--- config.mk ---
export PLATFORM = asap7
export DESIGN_NAME = pw_hint_tx
export DESIGN_NICKNAME = d
export VERILOG_FILES = /design/src/rtl/pw_hint_tx.sv
export SDC_FILE = /design/constraint.sdc
export NUM_CORES = 1
export LEC_CHECK = 0
export ABC_AREA = 1
export CORE_AREA = 2.5 2.5 12.1 12.3
export CORNER = TC
export DETAILED_ROUTE_END_ITERATION = 16
export DIE_AREA = 0 0 14.6 14.8
export DONT_BUFFER_PORTS = 1
export PLACE_DENSITY = 0.57
export SLEW_MARGIN = 40
export SYNTH_ARGS = -nofsm -noshare
export SYNTH_HDL_FRONTEND = slang
export SYNTH_SLANG_ARGS = --single-unit
--- constraint.sdc ---
# times in ps, capacitances in fF
create_clock -name clk -period 340 [get_ports clk]
set_input_delay 51 -clock clk [delete_from_list [all_inputs] [get_ports clk]]
set_output_delay 51 -clock clk [all_outputs]
set_load 3 [all_outputs]
--- src/rtl/pw_hint_tx.sv ---
// Serial password hint transmitter: sends W bits MSB first as long (1) or
// short (0) marks on `hint`, each followed by a fixed low gap.
module pw_hint_tx #(
    parameter int SHORT_CYC = 100000,
    parameter int LONG_CYC  = 300000,
    parameter int GAP_CYC   = 200000,
    parameter int W         = 7
) (
    input  logic         clk,
    input  logic         sw7,
    input  logic         start,
    input  logic         abort,
    input  logic [W-1:0] password,
    output logic         hint,
    output logic         busy,
    output logic         done,
    output logic [2:0]   bit_idx
);

    localparam int MAX_CYC = (LONG_CYC > GAP_CYC) ? LONG_CYC : GAP_CYC;
    localparam int CW      = $clog2(MAX_CYC) + 1;
    localparam int IW      = (W > 1) ? $clog2(W) : 1;

    if (SHORT_CYC < 1 || GAP_CYC < 1 || LONG_CYC <= SHORT_CYC) begin : g_bad_timing
        $error("pw_hint_tx: need SHORT_CYC>=1, GAP_CYC>=1 and LONG_CYC>SHORT_CYC");
    end
    if (W < 1 || W > 8) begin : g_bad_width
        $error("pw_hint_tx: W must be 1..8 to fit the 3-bit bit_idx");
    end

    typedef enum logic [1:0] {
        IDLE,
        MARK,
        GAP
    } state_t;

    state_t        state, state_n;
    logic [CW-1:0] cnt, cnt_n;
    logic [W-1:0]  shreg, shreg_n;
    logic [2:0]    bit_idx_n;
    logic          done_n;
    logic [CW-1:0] mark_last;

    // Mark length follows the latched copy, never the live password input.
    assign mark_last = shreg[bit_idx[IW-1:0]] ? CW'(LONG_CYC - 1) : CW'(SHORT_CYC - 1);

    always_ff @(posedge clk) begin
        if (!sw7) begin
            state   <= IDLE;
            cnt     <= '0;
            shreg   <= '0;
            bit_idx <= '0;
            hint    <= 1'b0;
            busy    <= 1'b0;
            done    <= 1'b0;
        end else begin
            state   <= state_n;
            cnt     <= cnt_n;
            shreg   <= shreg_n;
            bit_idx <= bit_idx_n;
            hint    <= (state_n == MARK);
            busy    <= (state_n != IDLE);
            done    <= done_n;
        end
    end

    always_comb begin
        state_n   = state;
        cnt_n     = cnt;
        shreg_n   = shreg;
        bit_idx_n = bit_idx;
        done_n    = 1'b0;
        case (state)
            IDLE: begin
                if (start && !abort) begin
                    shreg_n   = password;
                    bit_idx_n = 3'(W - 1);
                    cnt_n     = '0;
                    state_n   = MARK;
                end
            end
            MARK: begin
                if (abort) begin
                    state_n   = IDLE;
                    cnt_n     = '0;
                    bit_idx_n = '0;
                end else if (cnt == mark_last) begin
                    cnt_n   = '0;
                    state_n = GAP;
                end else begin
                    cnt_n = cnt + CW'(1);
                end
            end
            GAP: begin
                if (abort) begin
                    state_n   = IDLE;
                    cnt_n     = '0;
                    bit_idx_n = '0;
                end else if (cnt == CW'(GAP_CYC - 1)) begin
                    cnt_n = '0;
                    if (bit_idx == 3'd0) begin
                        state_n = IDLE;
                        done_n  = 1'b1;
                    end else begin
                        bit_idx_n = bit_idx - 3'd1;
                        state_n   = MARK;
                    end
                end else begin
                    cnt_n = cnt + CW'(1);
                end
            end
            default: begin
                state_n   = IDLE;
                cnt_n     = '0;
                bit_idx_n = '0;
            end
        endcase
    end

endmodule

======== Word level (Yosys, flattened, before mapping) ========
Cells that the tools add are included.
cells by class
  $add $sub $neg .......................... 2
  $lt $le $gt $ge ......................... 1
  equal/unequal tests ..................... 9
  muxes and demuxes ....................... 23
  bitwise logic cells ..................... 3
  reductions and logical operators ........ 8
operators with widths
  cell                     number
  $mux W20                 5
  $pmux W20 S3             1
  $add A20 B1 Y20 const B  1
  $eq A20 B18 Y1 const B   1
  $eq A20 B19 Y1           1
  $mux W19                 1
  $mux W3                  5
  $mux W2                  5
  $pmux W3 S3              1
  $ne A3 B3 Y1 const B     2
  $pmux W2 S3              1
  $eq A2 B1 Y1 const B     2
  $lt A3 B4 Y1 const B     1
  $ne A2 B2 Y1 const B     2
  $reduce_and A4 Y1        1
  $reduce_or A4 Y1         1
  $bmux W1 S3              1
  $logic_not A3 Y1         1
  $mux W1                  3
  $not A1 Y1               3
  $sub A3 B1 Y3 const B    1
  $eq A2 B2 Y1 const B     1
  $logic_not A2 Y1         1
  $reduce_and A2 Y1        1
  3 further kinds          3
storage, ports and cells
  bits in registers ....................... 35
  input bits .............................. 11
  output and inout bits ................... 6
  word-level logic and storage cells ...... 53

======== Longest topological paths before layout ========
Gate-level depths: netlist of the first run.
  depth after elaboration ................. 8
  depth in mapped cells ................... 12

======== Worst setup path before layout of the first run ========
No wires, ideal clock.
  path type ............................... register to register
  from .................................... reg bit_idx[0]
  to ...................................... reg busy
  setup time .............................. 20.8 ps
  arrival time ............................ 258.4 ps
  data required time ...................... 319.2 ps
  setup slack ............................. 60.7 ps
  cell stages (with the launch flop) ...... 13
  clock period less this slack ............ 279.3 ps
  cell sequence ........................... DFFHQNx1 > INVx3 > NOR2x2 > NAND2x1 > NAND2x1 > INVx2 > AOI21x1 > AOI21x1 > NOR2x1 > AOI21x1 > BUFx6f > NOR2x2 > AOI21x1
between the ends
  word-level cells in the longest chain between the ends .. 8
RTL lines
  item                           line  RTL
  from (decl)                    17    output logic [2:0] bit_idx
  from (signal assigned)         60    bit_idx <= bit_idx_n;
  $bmux W1 S3                    45    assign mark_last = shreg[bit_idx[IW-1:0]] ? CW'(LONG_CYC - 1) : CW'(SHORT_CYC - 1);
  $mux W1 (not written as such)  45
  $mux W19                       45
  $eq A20 B19 Y1                 87    end else if (cnt == mark_last) begin
  $mux W2                        87
  $mux W2                        83    if (abort) begin
  $pmux W2 S3 *                  73    case (state)
  $reduce_bool A2 Y1 *           62    busy <= (state_n != IDLE);
  to (signal assigned)           62
  to (decl)                      15    output logic busy,
Mark *: on every way between the ends. The rest lies on a longest branch, timed or not. The select of a mux whose other input is x is not followed.
A chain may end at the register's enable or synchronous reset.

======== Worst setup path in the final report of the first run ========
  from .................................... reg cnt[4]
  to ...................................... reg cnt[5]
between the ends
  word-level cells in the longest chain between the ends .. 4
RTL lines
  item                                           line     RTL
  from (decl)                                    38       logic [CW-1:0] cnt, cnt_n;
  from (signal assigned)                         58       cnt <= cnt_n;
  $add A20 B1 Y20, or another cell as far along  91, 109
  $mux W20 (on tied branches)                    99, 87
  $mux W20 (on tied branches)                    95, 83
  $pmux W20 S3 *                                 73
Mark *: on every way between the ends. The rest lies on a longest branch, timed or not.

==> flow_summary.ini, run 1 <==
[synth]
yosysUniqueCellTypes = 26
ys_seq_area_share_pct = 27.8
synthesis.nets = 305
ys_ff_latch = 34
synthCells = 294
async_flop_share_pct = 0
syn_avg_cell_area_um2 = 0.121
synthFlopType = DFFHQNx1
synth_area_um2 = 35.6
yosysWarnings = 1

[floorplan]
die_x_um = 14.6
start_util_pct = 39.4
io-pin-count = 17
num_rows = 35
die_h_um = 14.8
die_area_um2 = 216
core_area_um2 = 90.3

[sta]
fmax_ghz = 3.19
final-setup-viol-count = 0
tightestPinTransition_ps = 121
fin_crit_ps = 313
tns_ps = 0
final-max-slew-violation-count = 0
rsz0062_at_grt = false
slew_headroom_pct = 62.1
final.setup.worst_slack_ps = 27.0
whs_ps = 7.35
finalCritPeriodShare_pct = 92.1
hold_viol = 0
finClkSkew_ps = 5.64

[drt]
m2Wirelength_um = 293
totalWireLength_um = 645
ant_nets = 0
num_vias = 2275
dr_wl_m3_um = 296
dr_wl_m4_um = 32
first_iter_violations = 24
drc = 0
wl_per_cell_um = 1.72
post_drt_via_cell_ratio = 6.05
dr.pass1.iters = 2

[clock_tree]
h-tree-depth = 2
cts_buffers = 5
holdBufCountCts = 5
cts_tree = built
clock_latency_ps = 54
cts_root_buffer = BUFx2
cts_setup_buffers = 0
cts_resized = 0
cts_sinks = 34
clockBufferDepth = 2
clk_pin_slew_ps = 37

[setup_path]
cp_slowest_cell = DFFHQNx1
worstSetupStartpoint = cnt[4]
startpoint_type = flop
worstReg2RegEnd = cnt[5]
criticalPathCategory = flop to flop
cp_num_cells = 10
r2r_cells = 10
crit_fanout = 12
crit_arrival_ps = 351
crit_family = simple AND/OR/NAND/NOR gates
critPathRequiredTime_ps = 378
critPathCapture = cnt[5]
critPathMaxStageDelay_ps = 67
cp-end-kind = flop
r2r_setup_slack_ps = 27
path_cells = INVx1, NAND2x1, NOR2x1, NAND2x1, INVx1, AND2x2, NOR2x2, BUFx3, OAI21x1, AOI21x1
r2r_start = cnt[4]
crit_buf_inv = 3

[pwr]
peakVddDrop_mv = 1.76
finalPower_w = 0.000264
p_leak_nw = 34.0
power_density_nw_per_um2 = 6820

[hold_path]
min_path_type = input port to flop

[placement]
dpl_worst_slack_ps = 33.8
globalplace.congestion = 0.534
detailed_place_hpwl_um = 488
place.port_buffers = 0

[global_routing]
grt_first_pass_wirelength_um = 1070
grt_use_total_pct = 3.81
grt-ovfl-total = 0
grt_max_degree = 27
grt_pass1_vias = 2183

[finish]
fill_cells = 494
syn_to_final_growth_pct = 8.68
nets = 316
diodes = 0
multiInputGateArea_um2 = 22.3
final_util_pct = 42.8
regArea_um2 = 9.91
drive_above_1_share_pct = 24.5

[job]
drv_cap = 0

[outcome]
status = finished clean
-- power by group --
| group | internal, W | total [W] | leakage [nW] | switching (W) |
|---|---|---|---|---|
| clock network | 0.0000616 | 0.000105 | 1.50 | 0.0000437 |
| logic | 0.0000127 | 0.0000355 | 25.0 | 0.0000228 |
| registers | 0.000121 | 0.000123 | 7.50 | 0.00000211 |
| total | 0.000195 | 0.000264 | 34.0 | 0.0000686 |
-- how the worst min path moves through the flow --
stage / start / to / depth (start not counted)
floorplan: password[2] / shreg[2] / 1
global placement: sw7 / done / 1
detailed placement: sw7 / done / 1
CTS: sw7 / shreg[6] / 2
global route: sw7 / shreg[3] / 2
finish: sw7 / shreg[2] / 2
-- cells by family (layout without fill, tap and decap cells) --
logic type                after synthesis  count (layout)  share of synthesized area [%]
and+or+nand+nor                       112             112                           30.8
AOI/OAI and AO/OA                      79              79                           25.1
buffers and inverters                  54              66                           9.46
DFF                                    34              34                           27.8
xor gates and xnor gates               15              15                           6.76
-- sequential cells by signal, summed over array words and instances, names as in the netlist --
| name | flops |
|---|---|
| state | 2 |
| done | 1 |
| cnt | 20 |
| bit_idx | 3 |
| busy | 1 |
| shreg | 7 |
-- cell usage after synthesis (5+ instances only) --
cell      instances  area share [%]
AND3x1            6             1.5
NAND2x1          40             9.8
NOR2x1           33             8.1
NAND3x1           5             2.3
OAI21x1          29             9.5
DFFHQNx1         34              28
XOR2x2           15             6.8
AOI21x1          33              11
BUFx2             6             1.2
INVx1            36             4.4
AO21x1            5             1.2
AND2x2           12             2.9
OA21x2            9             2.6
-- metal layers --
layer	track usage, %	share of wire [%]
M3	7.15	46
M5	1.25	3.6
M4	1.17	5.0
M7	0	0
M6	0	0
M2	8.93	45
-- final cells by class --
cell class                 instances  share of cell area (%)
multi-input combinational        206                    57.7
sequential                        34                    25.6
tap                               70                    5.28
inverter                          42                    5.09
timing repair buffer              16                    3.43
clock buffer                       8                    2.90
-- cells in the final DEF (no fill, tap or decap), types with 4 or more instances in the layout --
cell type	synthesis	final
NOR2x1	33	33
AND3x1	6	6
OAI21x1	29	29
OR4x1	4	4
AND4x1	4	4
BUFx3	0	11
AO21x1	5	5
NOR2x2	4	4
OA21x2	9	9
DFFHQNx1	34	34
INVx1	36	36
BUFx2	6	10
INVx2	4	4
NAND2x1	40	40
AND2x2	12	12
NAND3x1	5	5
XOR2x2	15	15
AOI21x1	33	33
-- stage by stage --
stage                     instances  instance area, um^2
after global placement          363                 37.2
after global routing            376                 38.7
after CTS                       376                 38.7
after floorplan                 294                 35.6
after detailed placement        363                 37.2
final                           376                 38.7
Power figures use the tool's default switching activity.
==> run 2: changes to the inputs <==
--- a/config.mk
+++ b/config.mk
@@ -12,6 +12,7 @@
 export DIE_AREA = 0 0 14.6 14.8
 export DONT_BUFFER_PORTS = 1
 export PLACE_DENSITY = 0.57
+export RECOVER_POWER = 25
 export SLEW_MARGIN = 40
 export SYNTH_ARGS = -nofsm -noshare
 export SYNTH_HDL_FRONTEND = slang
==> flow_summary.ini, run 2 (same netlist as run 1, synthesis figures left out) <==
[pwr]
p_clk_share_pct = 39.9
p_seq_share_pct = 46.6
p_leak_nw = 33.9
internal_power_w = 0.000195
peakVddDrop_mv = 1.76
switchingPower_w = 0.0000685
p_sw_share_pct = 26.0
comb_power_share_pct = 13.5
power_density_nw_per_um2 = 6830

[setup_path]
r2r_cells = 10
crit_arrival_ps = 352
r2r_start = bit_idx[2]
cp-end-kind = flop
startpoint_type = flop
r2r_setup_slack_ps = 26
criticalPathCategory = flop to flop
worstSetupStartpoint = bit_idx[2]
worstReg2RegEnd = cnt[5]
critPathRequiredTime_ps = 378
critPathCapture = cnt[5]
crit_fanout = 12

[clock_tree]
cts_buffers = 5
clock_latency_ps = 54
cts_root_buffer = BUFx2
cts_tree = built
clockBufferDepth = 2
clk_pin_slew_ps = 37
h-tree-depth = 2
cts_setup_buffers = 0
cts_sinks = 34

[sta]
tightestPinTransition_ps = 121
final-setup-viol-count = 0
finClkSkew_ps = 5.64
fin_crit_ps = 314
tns_ps = 0
finalCritPeriodShare_pct = 92.3
final-max-slew-violation-count = 0
slew_headroom_pct = 62.1
rsz0062_at_grt = false
fmax_ghz = 3.19
hold_viol = 0

[floorplan]
core_area_um2 = 90.3
die_area_um2 = 216
num_rows = 35
die_x_um = 14.6
start_util_pct = 39.4
die_h_um = 14.8
io-pin-count = 17

[finish]
layout_common_cells = NAND2x1 (40), INVx1 (38), DFFHQNx1 (34)
syn_to_final_growth_pct = 8.56
diodes = 0
nets = 316
reg_top3 = cnt: 20 flops, shreg: 7 flops, bit_idx: 3 flops
mostFrequentLayoutCell = NAND2x1
regArea_um2 = 9.91
final_util_pct = 42.8
largest_register = cnt
fill_cells = 493
largest_reg_flops = 20
multiInputGateArea_um2 = 22.3
drive_above_1_share_pct = 23.9

[drt]
wl_per_cell_um = 1.72
first_iter_violations = 24
ant_nets = 0
num_vias = 2275
totalWireLength_um = 646
drc = 0
post_drt_via_cell_ratio = 6.05
dr.pass1.iters = 2

[placement]
place.port_buffers = 0
detailed_place_hpwl_um = 488
globalplace.congestion = 0.534

[outcome]
status = finished clean

[global_routing]
grt_first_pass_wirelength_um = 1070
grt_pass1_vias = 2183
grt_max_degree = 27
grt-ovfl-total = 0
grt_use_total_pct = 3.81

[job]
drv_cap = 0

[hold_path]
min_path_type = input port to flop
## run 2: cell count changes in the layout (fill, tap and decap cells not counted)
cell,delta
INVx3,-1
INVx2,-1
INVx1,+2
## run 2: cell type report
class	count	share of cell area [%]
inverter	42	4.98
timing repair buffer	16	3.43
multi-input combinational	206	57.8
tap	70	5.28
sequential	34	25.7
clock buffer	8	2.90
## run 2: worst min path at each step
stage,start,cells after the start,endpoint,slack [ps]
detailed placement,sw7,1,done,60
global placement,sw7,1,done,59
floorplan,password[2],1,shreg[2],62
finish,sw7,2,shreg[2],7
CTS,sw7,2,shreg[6],5
global route,sw7,2,shreg[3],2
## run 2: layer usage
| metal | track usage (%) | wire, um |
|---|---|---|
| M4 | 1.17 | 32 |
| M3 | 7.15 | 296 |
| M2 | 8.93 | 293 |
| M6 | 0 | 0 |
| M5 | 1.25 | 23 |
| M7 | 0 | 0 |
## run 2: timing repair
action | in CTS | in global routing
hold endpoints to repair | 5 | 0
resized for setup | 0 | 0
endpoints found under the setup margin | 0 | 0
hold buffers | 5 | 0
## run 2: per-stage QoR
stage	worst slack (ps)	instances	hold slack, ps	power [W]	instance area (um^2)
6_report	26.1	376	7.35	0.000264	38.7
3_3_place_gp	33.6	363	59.4	0.000163	37.2
2_1_floorplan	60.7	294	61.8	0.000161	35.6
5_1_grt	8.00	376	1.91	0.000271	38.7
3_5_place_dp	33.8	363	59.7	0.000163	37.2
4_1_cts	25.2	376	5.49	0.000266	38.7
## run 2: critical path, cell delays in order, from the launching register on
cell and delay, ps:
DFFHQNx1 67, INVx1 47, AOI21x1 21, NAND2x1 21
OAI21x1 17, AOI21x1 16, NOR2x1 19, AOI21x1 17
BUFx3 37, OAI21x1 16, AOI21x1 14
## run 2: power by group through the flow
stage               logic (W)  registers (W)  clock network, W
floorplan           0.0000325       0.000128                 0
global placement    0.0000349       0.000128                 0
detailed placement  0.0000348       0.000128                 0
CTS                 0.0000359       0.000123          0.000107
global route        0.0000375       0.000123          0.000111
finish              0.0000355       0.000123          0.000105
==> run 3: changes to the inputs <==
--- a/config.mk
+++ b/config.mk
@@ -6,12 +6,13 @@
 export NUM_CORES = 1
 export LEC_CHECK = 0
 export ABC_AREA = 1
-export CORE_AREA = 2.5 2.5 12.1 12.3
+export CORE_AREA = 2.5 2.5 13.2 13.4
 export CORNER = TC
+export CTS_BUF_LIST = BUFx8_ASAP7_75t_R
 export DETAILED_ROUTE_END_ITERATION = 16
-export DIE_AREA = 0 0 14.6 14.8
+export DIE_AREA = 0 0 15.7 15.9
 export DONT_BUFFER_PORTS = 1
-export PLACE_DENSITY = 0.57
+export PLACE_DENSITY = 0.49
 export RECOVER_POWER = 25
 export SLEW_MARGIN = 40
 export SYNTH_ARGS = -nofsm -noshare
==> flow_summary.ini, run 3 (same netlist as run 1, synthesis figures left out) <==
[clock_tree]
clk_pin_slew_ps = 16
h-tree-depth = 2
clock_latency_ps = 48
cts_tree = built
holdBufCountCts = 0
cts_sinks = 34
cts_resized = 0
clockBufferDepth = 2
cts_root_buffer = BUFx8
cts_buffers = 5
cts_setup_buffers = 0

[floorplan]
io-pin-count = 17
num_rows = 39
start_util_pct = 31.8
die_h_um = 15.9
core_area_um2 = 112
die_area_um2 = 250
die_x_um = 15.7

[sta]
final-max-slew-violation-count = 0
finalCritPeriodShare_pct = 93.5
hold_viol = 0
tns_ps = 0
finClkSkew_ps = 2.44
fin_crit_ps = 318
rsz0062_at_grt = false
slew_headroom_pct = 63.6
tightestPinTransition_ps = 116
final.setup.worst_slack_ps = 22.2
fmax_ghz = 3.15
final-setup-viol-count = 0

[global_routing]
grt-ovfl-total = 0
grt_max_degree = 27
grt_first_pass_wirelength_um = 1080
grt_use_total_pct = 3.38
m3_usage_pct = 6.47
grtUsagem4_pct = 1.01
grt_pass1_vias = 2192
grt.busiest_layer = M2
grtUsagem2_pct = 7.60

[setup_path]
crit_arrival_ps = 350
cp-end-kind = flop
startpoint_type = flop
critPathRequiredTime_ps = 372
crit_buf_inv = 3
critPathMaxStageDelay_ps = 49
criticalPathCategory = flop to flop
path_cells = BUFx2, NOR2x2, NAND2x1, NAND2x1, INVx2, AOI21x1, AOI21x1, NOR2x1, AOI21x1, BUFx3, OAI21x1, AOI21x1
crit_fanout = 13
cpMostUsedCell = AOI21x1
cp_slowest_cell = DFFHQNx1
crit_family = buffers and inverters

[placement]
dpl_worst_slack_ps = 25.5
place.port_buffers = 0
globalplace.congestion = 0.533
detailed_place_hpwl_um = 517
dpl.cell_count = 371

[finish]
final_cells = 379
largest_reg_flops = 20
reg_top3 = cnt: 20 flops, shreg: 7 flops, bit_idx: 3 flops
diodes = 0
syn_to_final_growth_pct = 8.35
mostFrequentLayoutCell = NAND2x1
largest_register = cnt
fill_cells = 589
nets = 311
regArea_um2 = 9.91
drive_above_1_share_pct = 22.6
layout_common_cells = NAND2x1 (40), INVx1 (38), DFFHQNx1 (34)
multiInputGateArea_um2 = 22.3

[drt]
dr_wl_m3_um = 311
first_iter_violations = 32
ant_nets = 0
totalWireLength_um = 658
wl_per_cell_um = 1.74
post_drt_via_cell_ratio = 5.98
dr.pass1.iters = 2
m2Wirelength_um = 291
dr_wl_m4_um = 25
drc = 0
num_vias = 2266

[hold_path]
min_path_type = input port to flop

[pwr]
p_leak_nw = 33.6
peakVddDrop_mv = 2.04
power_density_nw_per_um2 = 6930

[job]
drv_cap = 0

[outcome]
status = finished clean
run 3: cell types whose count changed in the layout (fill, tap and decap cells not counted):
cell / change
BUFx2: -9
BUFx8: +6
BUFx10: -1
BUFx24: -1
BUFx4f: -1
BUFx3: -1
INVx3: +2
run 3: power by group:
group | internal [W] | switching, W | total (W)
sequential | 0.000122 | 0.00000206 | 0.000125
clock | 0.0000622 | 0.0000464 | 0.000109
combinational | 0.0000119 | 0.0000225 | 0.0000344
run 3: final timing paths:
check,end,cells after the start,slack [ps],start
hold reg to reg,cnt[0],2,70,cnt[0]
hold / removal,done,1,6,sw7
setup / recovery,cnt[2],12,22,bit_idx[1]
setup reg to reg,cnt[2],12,22,bit_idx[1]
run 3: through the flow:
step	hold WS [ps]	cell area [um^2]	util [%]	power, W
floorplan	61.8	35.6	-	0.000161
global placement	59.0	37.4	33.4	0.000164
detailed placement	58.2	37.4	33.4	0.000163
CTS	4.71	38.6	34.5	0.000271
global route	4.67	38.6	34.4	0.000276
finish	5.75	38.6	34.4	0.000268
run 3: routing by layer:
metal,share of wire [%],up-vias
M1,-,951
M2,44,1236
M3,47,57
M4,3.8,22
M5,4.4,0
M6,0,0
M7,0,-
run 3: final cells by class:
cell class                 instances  area share, %
multi-input combinational        206           57.9
clock buffer                       6           2.72
tap                               78           5.90
timing repair buffer              11           2.46
inverter                          42           4.99
sequential                        34           25.7
clock inverter                     2          0.378
